--- src/rtl/decode_stage.sv ---
// Unpacks 32-bit fetch words into two 16-bit instructions, classifies
// each one and registers the decoded bundle for execute.
//
// Ports:
//   clk, reset             clock; synchronous active-high reset
//   fetch_pc/instr/valid   fetch word, halfword start address, valid
//   fetch_stall            combinational hold request back to fetch
//   ex_stall, flush        execute back-pressure and redirect
//   dec_valid/pc/instr     issued instruction and its byte address
//   dec_class/rn/rm        class code and register fields
//   dec_imm/target         sign-extended immediate, branch target
module decode_stage #(
    parameter int          REG_WIDTH = 32,
    parameter logic [15:0] NOP_INSTR = 16'h0009
) (
    input  logic                 clk,
    input  logic                 reset,
    input  logic [REG_WIDTH-1:0] fetch_pc,
    input  logic [31:0]          fetch_instr,
    input  logic                 fetch_valid,
    output logic                 fetch_stall,
    input  logic                 ex_stall,
    input  logic                 flush,
    output logic                 dec_valid,
    output logic [REG_WIDTH-1:0] dec_pc,
    output logic [15:0]          dec_instr,
    output logic [2:0]           dec_class,
    output logic [3:0]           dec_rn,
    output logic [3:0]           dec_rm,
    output logic [REG_WIDTH-1:0] dec_imm,
    output logic [REG_WIDTH-1:0] dec_target
);

    localparam logic [2:0] CLS_ALU  = 3'd0;
    localparam logic [2:0] CLS_MOVI = 3'd1;
    localparam logic [2:0] CLS_BRA  = 3'd2;
    localparam logic [2:0] CLS_MEM  = 3'd3;
    localparam logic [2:0] CLS_NOP  = 3'd4;
    localparam logic [2:0] CLS_ILL  = 3'd5;

    typedef enum logic {
        EMPTY,
        HAVE_LO
    } state_e;

    state_e state_q;
    state_e state_d;

    logic [15:0]          buf_lo_q;
    logic [REG_WIDTH-1:0] buf_pc_q;

    logic [REG_WIDTH-1:0] word_pc;
    logic [REG_WIDTH-1:0] half_pc;
    logic                 unused_pc_bit;

    logic                 issue;
    logic                 bubble;
    logic                 load_buf;
    logic [15:0]          issue_op;
    logic [REG_WIDTH-1:0] issue_pc;

    logic [2:0]           cls_d;
    logic [REG_WIDTH-1:0] imm_d;
    logic [REG_WIDTH-1:0] target_d;

    logic is_nop;
    logic is_ill;
    logic is_movi;
    logic is_bra12;
    logic is_bra8;
    logic is_mem;

    // Bit 0 of the PC carries no meaning for halfword instructions.
    assign unused_pc_bit = fetch_pc[0];
    assign word_pc = {fetch_pc[REG_WIDTH-1:2], 2'b00};
    assign half_pc = {fetch_pc[REG_WIDTH-1:1], 1'b0};

    assign fetch_stall = ex_stall | (state_q == HAVE_LO);

    always_ff @(posedge clk) begin
        if (reset) begin
            state_q <= EMPTY;
        end else begin
            state_q <= state_d;
        end
    end

    // Priority: flush > ex_stall > issue. A pending low halfword
    // always wins over the fetch port, which is stalled meanwhile.
    always_comb begin
        state_d  = state_q;
        issue    = 1'b0;
        bubble   = 1'b0;
        load_buf = 1'b0;
        issue_op = NOP_INSTR;
        issue_pc = buf_pc_q + REG_WIDTH'(2);
        if (flush) begin
            state_d = EMPTY;
            bubble  = 1'b1;
        end else if (ex_stall) begin
            state_d = state_q;
        end else if (state_q == HAVE_LO) begin
            issue    = 1'b1;
            issue_op = buf_lo_q;
            state_d  = EMPTY;
        end else if (fetch_valid) begin
            issue    = 1'b1;
            issue_pc = half_pc;
            if (!fetch_pc[1]) begin
                issue_op = fetch_instr[31:16];
                load_buf = 1'b1;
                state_d  = HAVE_LO;
            end else begin
                issue_op = fetch_instr[15:0];
            end
        end else begin
            bubble = 1'b1;
        end
    end

    // The class predicates are disjoint on op[15:12], so the
    // first-match ordering collapses into a parallel decode.
    always_comb begin
        is_nop   = (issue_op == 16'h0009);
        is_ill   = (issue_op[15:4] == 12'hFFF);
        is_movi  = (issue_op[15:12] == 4'hE);
        is_bra12 = (issue_op[15:12] == 4'hA) ||
                   (issue_op[15:12] == 4'hB);
        is_bra8  = (issue_op[15:8] == 8'h89) ||
                   (issue_op[15:8] == 8'h8B);
        is_mem   = (issue_op[15:12] == 4'h2) ||
                   ((issue_op[15:12] == 4'h6) &&
                    (issue_op[3:0] <= 4'h2));
    end

    always_comb begin
        cls_d = CLS_ALU;
        imm_d = '0;
        unique case (1'b1)
            is_nop: begin
                cls_d = CLS_NOP;
            end
            is_ill: begin
                cls_d = CLS_ILL;
            end
            is_movi: begin
                cls_d = CLS_MOVI;
                imm_d = {{(REG_WIDTH-8){issue_op[7]}},
                         issue_op[7:0]};
            end
            is_bra12: begin
                cls_d = CLS_BRA;
                imm_d = {{(REG_WIDTH-13){issue_op[11]}},
                         issue_op[11:0], 1'b0};
            end
            is_bra8: begin
                cls_d = CLS_BRA;
                imm_d = {{(REG_WIDTH-9){issue_op[7]}},
                         issue_op[7:0], 1'b0};
            end
            is_mem: begin
                cls_d = CLS_MEM;
            end
            default: begin
                cls_d = CLS_ALU;
            end
        endcase
    end

    // Target arithmetic wraps naturally at the datapath width.
    always_comb begin
        target_d = '0;
        if (cls_d == CLS_BRA) begin
            target_d = issue_pc + REG_WIDTH'(4) + imm_d;
        end
    end

    always_ff @(posedge clk) begin
        if (reset) begin
            buf_lo_q <= '0;
            buf_pc_q <= '0;
        end else if (load_buf) begin
            buf_lo_q <= fetch_instr[15:0];
            buf_pc_q <= word_pc;
        end
    end

    always_ff @(posedge clk) begin
        if (reset) begin
            dec_valid  <= 1'b0;
            dec_pc     <= '0;
            dec_instr  <= NOP_INSTR;
            dec_class  <= CLS_NOP;
            dec_rn     <= '0;
            dec_rm     <= '0;
            dec_imm    <= '0;
            dec_target <= '0;
        end else if (issue) begin
            dec_valid  <= 1'b1;
            dec_pc     <= issue_pc;
            dec_instr  <= issue_op;
            dec_class  <= cls_d;
            dec_rn     <= issue_op[11:8];
            dec_rm     <= issue_op[7:4];
            dec_imm    <= imm_d;
            dec_target <= target_d;
        end else if (bubble) begin
            dec_valid  <= 1'b0;
            dec_instr  <= NOP_INSTR;
            dec_class  <= CLS_NOP;
        end
    end

endmodule
--- config.mk ---
export PLATFORM = asap7
export DESIGN_NAME = decode_stage
export DESIGN_NICKNAME = d
export VERILOG_FILES = /design/src/rtl/decode_stage.sv
export SDC_FILE = /design/constraint.sdc
export NUM_CORES = 1
export LEC_CHECK = 0
export BUFFER_PORTS_ARGS = -buffer_cell BUFx2_ASAP7_75t_R
export CELL_PAD_IN_SITES_DETAIL_PLACEMENT = 0
export CELL_PAD_IN_SITES_GLOBAL_PLACEMENT = 1
export CORE_UTILIZATION = 48
export CORNER = TC
export DETAILED_ROUTE_END_ITERATION = 6
export MAX_ROUTING_LAYER = M5
export PLACE_DENSITY = 0.89
export SLEW_MARGIN = 20
export SYNTH_ARGS = -nofsm -noshare
export SYNTH_HDL_FRONTEND = slang
export SYNTH_SLANG_ARGS = --single-unit
--- constraint.sdc ---
# times in ps, capacitances in fF
create_clock -name clk -period 960 [get_ports clk]
set_input_delay 192 -clock clk [delete_from_list [all_inputs] [get_ports clk]]
set_output_delay 192 -clock clk [all_outputs]
set_load 1 [all_outputs]
Word level (Yosys, flattened, before mapping)
Cells that the tools add are included.

Register bits after elaboration: 171. Latch bits: 0. RAM bits: 0. ROM bits: 0. Input port bits: 69. Output and inout port bits: 125. Memories: 0.

Add/sub/neg operators: 3. Multipliers: 0. Divide/modulo/power cells: 0. Order comparisons: 1. Equal/unequal tests: 10. Shift-type cells: 0. Mux-type cells: 31. Bitwise logic cells: 1. Reduce and logical (&&, ||, !) cells: 7.

Operators with widths (count): 2-to-1 mux 32 bit (5); 2-to-1 mux 16 bit (7); one-hot mux 32 bit (3 select lines) (1); adder 32 x 2 -> 32 bit (second input constant) (1); adder 32 x 3 -> 32 bit (second input constant) (1); adder 32 bit (1); equality test 16 x 4 -> 1 bit (second input constant) (1); equality test 8 bit (second input constant) (2); 2-to-1 mux 1 bit (15); one-hot mux 3 bit (5 select lines) (1); equality test 12 bit (second input constant) (1); equality test 4 bit (second input constant) (3); 2-to-1 mux 3 bit (2); equality test 4 x 2 -> 1 bit (second input constant) (1); equality test 4 x 3 -> 1 bit (second input constant) (1); <= comparator 4 x 2 -> 1 bit (second input constant) (1); OR reduction 2 bit (2); equality test 3 x 2 -> 1 bit (second input constant) (1); logical OR 1 bit (3); nonzero test 2 bit (1); logical AND 1 bit (1); OR 1 bit (1).

Logic depth before layout (Yosys ltp)
Gate-level depths: netlist (run 1).

Word-level depth: 11. Mapped depth: 19. Mapped depth without buffers: 15.

Least setup slack after synthesis (run 1)
No wires, ideal clock.

Path type: input to register. From: input port flush. To: register dec_target[26]. Setup time: 6.3 ps. Arrival time: 721.8 ps. Path slack: 231.8 ps. Stages: 17. Path buffers: 6. Path through: BUFx2 OR4x1 BUFx3 BUFx3 BUFx3 BUFx3 OAI21x1 XNOR2x2 NAND2x1 FAx1 AO33x2 AO33x2 AO221x1 BUFx6f OA21x2 XOR2x1 AO32x1.

Longest elaborated chain between the ends: 7. Elaborated cells between the ends (all ways): 24. Classes of those cells: 2 x add/sub; 1 x order compare; 10 x eq/ne; 6 x mux; 5 x reduce/logical.

Ends and longest elaborated chain: start, declared (RTL line 23) `input logic flush,`; branches (longest 7 deep; another with adder 32 x 3 -> 32 bit); end signal, assigned (RTL line 206) `dec_target <= target_d;`; end, declared (RTL line 31) `output logic [REG_WIDTH-1:0] dec_target`.

Parallel ways; which one is timed is not known. A chain may end at the register's enable or synchronous reset.

Worst setup path after layout (run 1)
From: input port fetch_pc[1]. To: register dec_target[26].

Longest elaborated chain between the ends: 11. Elaborated cells between the ends (all ways): 30. Classes of those cells: 2 x add/sub; 1 x order compare; 10 x eq/ne; 12 x mux; 5 x reduce/logical.

Ends and longest elaborated chain: start, declared (RTL line 18) `input logic [REG_WIDTH-1:0] fetch_pc,`; branches (longest 10 deep; another with adder 32 x 3 -> 32 bit); 2-to-1 mux 32 bit (*) (RTL line 173) `if (cls_d == CLS_BRA) begin`.

Every way passes the cells marked *.

==> results of run 1 <==
[logic make-up after synthesis]
family,count (synthesis),share of synthesized area (%)
xor+xnor,51,5.48
compound gates,386,30.0
simple gates,405,25.1
flops,150,29.1
fa+ha+maj,3,0.311
buf+inv,253,10.0
other cells,1,0.0291
[per-layer routing]
metal  global-route usage [%]  vias to the layer above  wire length [um]
M4                       3.54                      123               382
M6                          -                        0                 0
M5                       2.50                        0               105
M1                          -                     4548                 -
M2                       26.1                     6284              1410
M3                       21.7                      796              1720
M7                          -                        -                 0
[power by group through the flow]
stage	combinational [mW]	clock, mW	sequential (mW)
2_1_floorplan	0.0610	0	0.202
3_3_place_gp	0.0759	0	0.203
3_5_place_dp	0.0762	0	0.203
4_1_cts	0.0765	0.194	0.196
5_1_grt	0.0802	0.199	0.196
6_report	0.0770	0.193	0.196
[registers in the layout (all words and copies together), names as in the netlist]
signal,flops
buf_lo_q,16
buf_pc_q,30
dec_class,3
dec_imm,13
dec_instr,16
dec_pc,31
dec_rm,4
dec_rn,4
dec_target,31
dec_valid,1
state_q,1
[layout by cell type, fill, tap and decap left out, types with 14 or more instances in the layout]
| cell type | count |
|---|---|
| XOR2x2 | 14 |
| AND4x1 | 27 |
| OR2x2 | 17 |
| OAI22x1 | 15 |
| XNOR2x2 | 33 |
| AO22x1 | 16 |
| BUFx2 | 191 |
| NAND2x1 | 154 |
| AOI21x1 | 18 |
| AND2x2 | 73 |
| OA211x2 | 101 |
| AO32x1 | 26 |
| NOR2x1 | 33 |
| DFFHQNx1 | 150 |
| OR3x1 | 26 |
| OAI21x1 | 16 |
| AND3x1 | 37 |
| INVx1 | 145 |
| BUFx10 | 17 |
| AO21x1 | 59 |
| OA21x2 | 83 |
[metrics by stage]
step                utilization, %  hold WS [ps]  total power, mW  std cells  setup WS [ps]
floorplan                        -          63.2            0.263       1250            232
global placement              51.8          65.0            0.279       1474            114
detailed placement            51.8          65.8            0.279       1474            113
CTS                           54.0          65.8            0.466       1506            200
global route                  54.0          68.7            0.475       1506            175
finish                        54.0          65.8            0.466       1506            195
[critical path: stages]
cell     delay, ps
BUFx2           69
NAND2x1         17
OA21x2          23
OAI22x1         34
AND4x2          74
AO21x1          35
BUFx3           49
AOI22x1         29
XNOR2x2         41
FAx1            25
AO33x2          48
AO33x2          48
AO221x1         52
OA21x2          34
XOR2x1          25
AO32x1          30
[final cells by class]
| type | count | area (um2) |
|---|---|---|
| inverters | 147 | 6.47 |
| flip-flops and latches | 150 | 43.7 |
| tie cells | 2 | 0.0875 |
| fillers | 1624 | 142 |
| multi-input cells | 845 | 91.4 |
| clock inverters | 12 | 2.67 |
| clock buffers | 20 | 4.32 |
| repair buffers | 200 | 15.0 |
| well taps | 130 | 3.79 |
[worst min path at each step]
| stage | startpoint | endpoint | slack [ps] | depth (start not counted) |
|---|---|---|---|---|
| after floorplan | dec_instr[0]$_SDFFE_PP1P_ | dec_instr[0]$_SDFFE_PP1P_ | 63 | 2 |
| after global placement | dec_instr[0]$_SDFFE_PP1P_ | dec_instr[0]$_SDFFE_PP1P_ | 65 | 2 |
| after detailed placement | dec_instr[0]$_SDFFE_PP1P_ | dec_instr[0]$_SDFFE_PP1P_ | 66 | 2 |
| after CTS | dec_instr[0]$_SDFFE_PP1P_ | dec_instr[0]$_SDFFE_PP1P_ | 66 | 2 |
| after global routing | dec_target[15]$_SDFFE_PP0P_ | dec_target[15]$_SDFFE_PP0P_ | 69 | 2 |
| final | dec_instr[0]$_SDFFE_PP1P_ | dec_instr[0]$_SDFFE_PP1P_ | 66 | 2 |
==> flow_summary.json, run 1 <==
{
  "outcome": "finished, final reports clean",
  "start_util_pct": 48.5,
  "fin_skew_ps": 7.36,
  "synth_area_leaders": "DFFHQNx1 (29%), NAND2x1 (9.0%), OA211x2 (7.8%), OA21x2 (5.6%), AND2x2 (4.3%)",
  "setup_violations": 0,
  "clkSlewWorstSetupHoldPaths_ps": 19,
  "r2r_slack_ps": 224,
  "p_per_area_nw_per_um2": 2780,
  "p_clk_share_pct": 41.4,
  "area_growth_pct": 11.5,
  "port_buffers": 190,
  "worstPathArrival_ps": 839,
  "period_minus_slack_ps": 765,
  "p_switching_uw": 135,
  "max-clock-path-buffers": 2,
  "rsz0062_at_grt": "no",
  "wirelength_mm": 3.62,
  "yosysSeqAreaShare_pct": 29.1,
  "leakage_nw": 165,
  "crit_path_end_kind": "flip-flop",
  "synth_most_common_cell": "NAND2x1",
  "ant_nets": 0,
  "p_comb_share_pct": 16.5,
  "cts_setup_buffers": 0,
  "cap_violations": 0,
  "crit_fanout": 34,
  "dieArea_um2": 388,
  "r2r-end": "dec_target[26]$_SDFFE_PP0P_",
  "slew_viol_final": 0,
  "ys.flop_type": "DFFHQNx1",
  "numCtsBuffers": 17,
  "swShare_pct": 29.1,
  "seqPwrFrac_pct": 42.1,
  "postSynthAreaPerCell_um2": 0.120,
  "drt_iter0_markers": 306,
  "clock_latency_ps": 89,
  "routabilityCongestion": 0.680,
  "root_buffer": "BUFx4",
  "reg2regPathDepth": 15,
  "ctsResizeCount": 0,
  "drive_gt1_share_pct": 42.7,
  "worst_slew_pin_slew_ps": 213,
  "track_usage_pct": 14.4,
  "synth_top_area_cell": "DFFHQNx1",
  "grt_max_degree": 102,
  "crit_start": "fetch_pc[1]",
  "postLayoutCellArea_um2": 167,
  "grt_pass1_wl_mm": 5.46,
  "yosysWarningCount": 1,
  "synth_top_area_share_pct": 29.1,
  "h-tree-depth": 4,
  "core_um2": 310,
  "num_rows": 65,
  "synthArstFlopShare_pct": 0,
  "n_antenna_cell": 0,
  "grt.overflow.total": 0,
  "wl_per_cell_um": 2.40,
  "synth_commonest_cells": "NAND2x1 (154), DFFHQNx1 (150), INVx1 (146)",
  "hold_violations": 0,
  "irDropWorstVdd_mv": 1.10,
  "relSlewSlack_pct": 33.5,
  "p_int_uw": 330,
  "die_w_um": 19.7,
  "path_class": "in2reg",
  "drt-pass1-iter-count": 4,
  "syn-cell-area_um2": 150,
  "hpwlAfterDp_mm": 2.72,
  "max_freq_mhz": 1310,
  "clkSinkCount": 150,
  "nNetsFinal": 1433,
  "setup_tns_ps": 0,
  "ctsHoldBuffers": 0,
  "via_per_inst": 7.80,
  "vias": 11800,
  "crit_end": "dec_target[26]$_SDFFE_PP0P_",
  "ys_ff_latch": 150,
  "ios": 194,
  "die_h_um": 19.7,
  "crit_required_ps": 1033,
  "synthCells": 1249,
  "cts_tree": "built",
  "cp-start-kind": "input pin",
  "hp-class": "reg2reg",
  "r2r_start": "state_q$_SDFFE_PP0N_",
  "period_share_pct": 79.7,
  "synthDistinctLibCells": 53,
  "grt_pass1_vias": 10400,
  "drc": 0,
  "dpl-instance-area_um2": 160
}
(Power assumes the default switching activity.)
==> run 2, diff against run 1 <==
- CORE_UTILIZATION: 48 -> 41
- PLACE_DENSITY: 0.89 -> 0.82
- clock period: 960 -> 640 ps (I/O delays scaled with it)
==> run 2 against run 1 <==
Count of clock-buffer cells in the layout grew 8. Die area is 15% higher. Final cell count grew 9.0%. Sequential share of layout area fell by 1.8 points. Clock power grew 75%.
==> flow_summary.json, run 2 (synthesis gave the netlist of run 1 again) <==
{
  "hold_depth": 2,
  "drive_gt1_share_pct": 47.6,
  "cap_violations": 0,
  "grtUsagem4_pct": 3.72,
  "numCtsBuffers": 17,
  "p_per_area_nw_per_um2": 4230,
  "path_class": "reg2reg",
  "num_rows": 70,
  "cts_tree": "built",
  "wirelength_mm": 3.80,
  "via_per_inst": 7.45,
  "max-clock-path-buffers": 2,
  "relSlewSlack_pct": 35.2,
  "clkSinkCount": 150,
  "reg_top3": "dec_pc: 31 flops, dec_target: 31 flops, buf_pc_q: 30 flops",
  "port_buffers": 190,
  "clkSlewWorstSetupHoldPaths_ps": 18,
  "crit_required_ps": 720,
  "track_usage_pct": 13.1,
  "area_growth_pct": 19.7,
  "hp-class": "reg2reg",
  "setup_violations": 0,
  "reg2regPathDepth": 14,
  "fin_ws_ps": 58.3,
  "ctsHoldBuffers": 0,
  "hold_start": "dec_target[13]$_SDFFE_PP0P_",
  "r2r-end": "dec_target[13]$_SDFFE_PP0P_",
  "period_share_pct": 90.9,
  "fin_skew_ps": 6.03,
  "ant_nets": 0,
  "crit_path_end_kind": "flip-flop",
  "crit_fanout": 21,
  "r2r_start": "state_q$_SDFFE_PP0N_",
  "hold_violations": 0,
  "ios": 194,
  "core_um2": 360,
  "die_h_um": 21.1,
  "busiest_layer": "M2",
  "drt-pass1-iter-count": 4,
  "worst_slew_pin_slew_ps": 208,
  "cts_setup_buffers": 0,
  "hpwlAfterDp_mm": 3.02,
  "ctsResizeCount": 0,
  "routabilityCongestion": 0.701,
  "start_util_pct": 41.7,
  "gr-usage-m2_pct": 23.8,
  "grt_pass1_wl_mm": 5.78,
  "die_w_um": 21.1,
  "grt_max_degree": 86,
  "wl_per_cell_um": 2.31,
  "gr-usage-m3_pct": 18.8,
  "hold_ws_ps": 67.0,
  "max_freq_mhz": 1720,
  "drc": 0,
  "total_power_uw": 761,
  "worstPathArrival_ps": 662,
  "min_to": "dec_target[13]$_SDFFE_PP0P_",
  "rsz0062_at_grt": "no",
  "nNetsFinal": 1560,
  "dieArea_um2": 447,
  "vias": 12200,
  "outcome": "finished, final reports clean",
  "drt_iter0_markers": 325,
  "grt.overflow.total": 0,
  "layout.cells.most_common": "BUFx2",
  "final_cell_mix": "BUFx2 (191), NAND2x1 (154), DFFHQNx1 (150), INVx1 (145), BUFx3 (118)",
  "n_antenna_cell": 0,
  "irDropWorstVdd_mv": 1.80,
  "r2r_slack_ps": 58,
  "h-tree-depth": 4,
  "clock_latency_ps": 88,
  "grt_pass1_vias": 10800,
  "pre_cts_slack_ps": -2.12,
  "cp-start-kind": "flip-flop",
  "period_minus_slack_ps": 582,
  "slew_viol_final": 0,
  "leakage_nw": 191,
  "root_buffer": "BUFx4"
}
[run 2: cell types whose count changed in the layout (fill, tap and decap cells not counted), sizes merged]
cell	previous run	this run
CKINVDC	6	0
BUF	220	355
INV	153	150
[run 2: routing by layer]
metal / vias to the layer above / wire, um
M1: 4802 / -
M2: 6523 / 1540
M3: 749 / 1740
M4: 156 / 394
M5: 0 / 126
M6: 0 / 0
M7: - / 0
[run 2: worst max-delay path by stage]
stage,start,endpoint,slack [ps],cells past startpoint
floorplan,fetch_pc[1],dec_target[26]$_SDFFE_PP0P_,-2,18
global placement,fetch_pc[1],dec_target[26]$_SDFFE_PP0P_,0.09,17
detailed placement,fetch_pc[1],dec_target[22]$_SDFFE_PP0P_,-2,17
CTS,state_q$_SDFFE_PP0N_,dec_target[13]$_SDFFE_PP0P_,58,14
global route,state_q$_SDFFE_PP0N_,dec_target[13]$_SDFFE_PP0P_,41,14
finish,state_q$_SDFFE_PP0N_,dec_target[13]$_SDFFE_PP0P_,58,14
[run 2: layout make-up]
| cell class | count | area (um2) |
|---|---|---|
| clock buffers | 28 | 6.62 |
| clock inverters | 3 | 0.306 |
| fillers | 1941 | 180 |
| inverters | 147 | 6.47 |
| multi-input cells | 845 | 91.6 |
| flip-flops and latches | 150 | 43.7 |
| well taps | 140 | 4.08 |
| tie cells | 2 | 0.0875 |
| repair buffers | 327 | 26.9 |
[run 2: worst max-delay path, cell delays in order, from the launching register on]
cell	delay, ps
DFFHQNx1	66
BUFx3	44
INVx2	19
OR4x1	48
BUFx6f	28
BUFx3	38
OA21x2	42
OA211x2	47
XOR2x2	47
AND4x1	32
AO221x1	43
BUFx3	29
AO21x1	20
XNOR2x2	35
AO32x1	29
[run 2: through the flow]
stage	area, um2	util [%]	TNS (ps)	cells
3_3_place_gp	173	48.0	0	1611
3_5_place_dp	173	48.0	-4.18	1611
6_report	180	49.9	0	1642
4_1_cts	180	49.9	0	1642
5_1_grt	180	49.9	0	1642
2_1_floorplan	151	-	-1.57	1250
[run 2: report_power, final]
part	switching [mW]	total [mW]	internal, mW
clock	0.116	0.338	0.222
sequential	0.00575	0.295	0.289
combinational	0.0664	0.128	0.0611
total	0.188	0.761	0.572
==> run 3, diff against run 2 <==
- CORE_UTILIZATION: 41 -> 30
- PLACE_DENSITY: 0.82 -> 0.64
- RECOVER_POWER: default -> 100
==> run 3 against run 2 <==
Largest power group unchanged. Worst setup slack lost 24 ps. Register-to-register slack got worse by 24 ps. Die area increased by 33%. Largest cell class unchanged. The run now ends with max-slew violations unresolved. Non-clock buffer count is 24 higher. Clock skew up 0.26 ps.
==> flow_summary.json, run 3 (synthesis gave the netlist of run 1 again) <==
{
  "outcome": "complete, but fails checks",
  "failed_checks": "max-slew violations",
  "vias": 12300,
  "die_h_um": 24.4,
  "nNetsFinal": 1584,
  "reg_top3": "dec_pc: 31 flops, dec_target: 31 flops, buf_pc_q: 30 flops",
  "period_share_pct": 94.7,
  "setup_tns_ps": 0,
  "grt_pass1_vias": 10800,
  "hpwlAfterDp_mm": 3.37,
  "fillerInstances": 2475,
  "seqPwrFrac_pct": 36.0,
  "r2r_slack_ps": 34,
  "p_int_uw": 606,
  "numCtsBuffers": 17,
  "hold_violations": 0,
  "critPathTopFamily": "compound AO/OA/AOI/OAI gates",
  "core_um2": 494,
  "track_usage_pct": 11.3,
  "drc": 0,
  "relSlewSlack_pct": -7.26,
  "crit_slowest_cell": "DFFHQNx1",
  "port_buffers": 190,
  "cts_setup_buffers": 0,
  "ctsHoldBuffers": 0,
  "p_clk_share_pct": 48.1,
  "worst_slew_pin_slew_ps": 343,
  "clkSinkCount": 150,
  "root_buffer": "BUFx8",
  "path_class": "reg2reg",
  "area_growth_pct": 22.4,
  "max_freq_mhz": 1650,
  "grt_pass1_wl_mm": 6.29,
  "final_cell_mix": "BUFx2 (221), NAND2x1 (155), DFFHQNx1 (150), INVx1 (147), BUFx3 (111)",
  "cp_cell_sequence": "NAND2x1 > BUFx6f > OA22x2 > AND4x1 > AO21x1 > BUFx3 > BUFx3 > AO221x1 > AND3x1 > AO211x2 > AOI22x1 > AO221x1 > AO31x2 > BUFx2 > OA211x2 > AOI21x1",
  "hp-class": "reg2reg",
  "h-tree-depth": 4,
  "crit_required_ps": 702,
  "num_rows": 82,
  "wirelength_mm": 4.26,
  "crit_path_end_kind": "flip-flop",
  "worstPathArrival_ps": 668,
  "routabilityCongestion": 0.630,
  "cap_violations": 0,
  "fin_skew_ps": 6.29,
  "p_per_area_nw_per_um2": 4480,
  "cpPeakStageDelay_ps": 79,
  "irDropWorstVdd_mv": 2.21,
  "ctsResizeCount": 0,
  "via_per_inst": 7.25,
  "crit_fanout": 9,
  "rsz0062_at_grt": "no",
  "grt_max_degree": 95,
  "p_comb_share_pct": 15.9,
  "leakage_nw": 195,
  "ant_nets": 0,
  "clkSlewWorstSetupHoldPaths_ps": 14,
  "max-clock-path-buffers": 2,
  "dieArea_um2": 594,
  "swShare_pct": 26.5,
  "grt.overflow.total": 0,
  "start_util_pct": 30.4,
  "drive_gt1_share_pct": 48.1,
  "p_switching_uw": 218,
  "cp-start-kind": "flip-flop",
  "layout.cells.most_common": "BUFx2",
  "crit_buf_inv": 4,
  "drt_iter0_markers": 291,
  "setup_violations": 0,
  "cts_tree": "built",
  "final_core_util_pct": 37.2,
  "die_w_um": 24.4,
  "slew_viol_final": 53,
  "clock_latency_ps": 82,
  "n_antenna_cell": 0,
  "period_minus_slack_ps": 606,
  "ios": 194,
  "wl_per_cell_um": 2.52,
  "drt-pass1-iter-count": 4
}
==> run 3: cell count changes in the layout (fill, tap and decap cells not counted), moves of 2 or more <==
cell,delta
CKINVDCx5p33,+2
BUFx2,+30
BUFx3,-7
INVx6,+2
BUFx10,-17
BUFx16f,+16
BUFx4f,-2
INVx1,+2
BUFx24,-2
==> run 3: routing by layer <==
| metal | routed length [um] | global-route usage, % |
|---|---|---|
| M2 | 1880 | 21.5 |
| M3 | 1830 | 15.2 |
| M4 | 396 | 3.32 |
| M5 | 151 | 2.68 |
| M6 | 0 | - |
| M7 | 0 | - |
==> run 3: power by group through the flow <==
stage          Sequential (mW)  Clock (mW)  Combinational (mW)
3_5_place_dp             0.304           0               0.132
4_1_cts                  0.296       0.401               0.133
6_report                 0.296       0.396               0.131
5_1_grt                  0.296       0.411               0.138
2_1_floorplan            0.304           0              0.0922
3_3_place_gp             0.304           0               0.132
==> run 3: path summary, 6_finish.rpt <==
check                                                from                          end  cells after the start
worst max-delay path                 state_q$_SDFFE_PP0N_  dec_target[31]$_SDFFE_PP0P_                     16
worst min-delay path            dec_instr[0]$_SDFFE_PP1P_    dec_instr[0]$_SDFFE_PP1P_                      2
worst max register to register       state_q$_SDFFE_PP0N_  dec_target[31]$_SDFFE_PP0P_                     16
worst min register to register  dec_instr[0]$_SDFFE_PP1P_    dec_instr[0]$_SDFFE_PP1P_                      2
==> run 3: through the flow <==
step	instances	instance area [um2]	total power, mW	hold WS, ps	setup WS, ps
4_1_cts	1691	184	0.830	64.9	49.4
3_3_place_gp	1659	176	0.436	65.2	-11.2
6_report	1691	184	0.824	64.8	34.1
5_1_grt	1691	184	0.845	68.1	16.8
2_1_floorplan	1250	151	0.396	63.2	-1.57
3_5_place_dp	1659	176	0.436	64.8	-12.1
==> run 3: cell type report <==
type	instances	area, um2	area share [%]
Inverter	147	6.43	3.50
Tap cell	164	4.78	2.60
Clock inverter	10	1.50	0.817
Tie cell	2	0.0875	0.0476
Clock buffer	22	7.17	3.90
Multi-Input combinational cell	845	91.5	49.8
Timing Repair Buffer	351	28.6	15.6
Sequential cell	150	43.7	23.8
==> run 3: worst register-to-register path, delay by kind of cell (launching register included) <==
kind            cells  stage delay, ps
compound gates      9             281
simple gates        3             126
buf+inv             4             102
flops               1              79
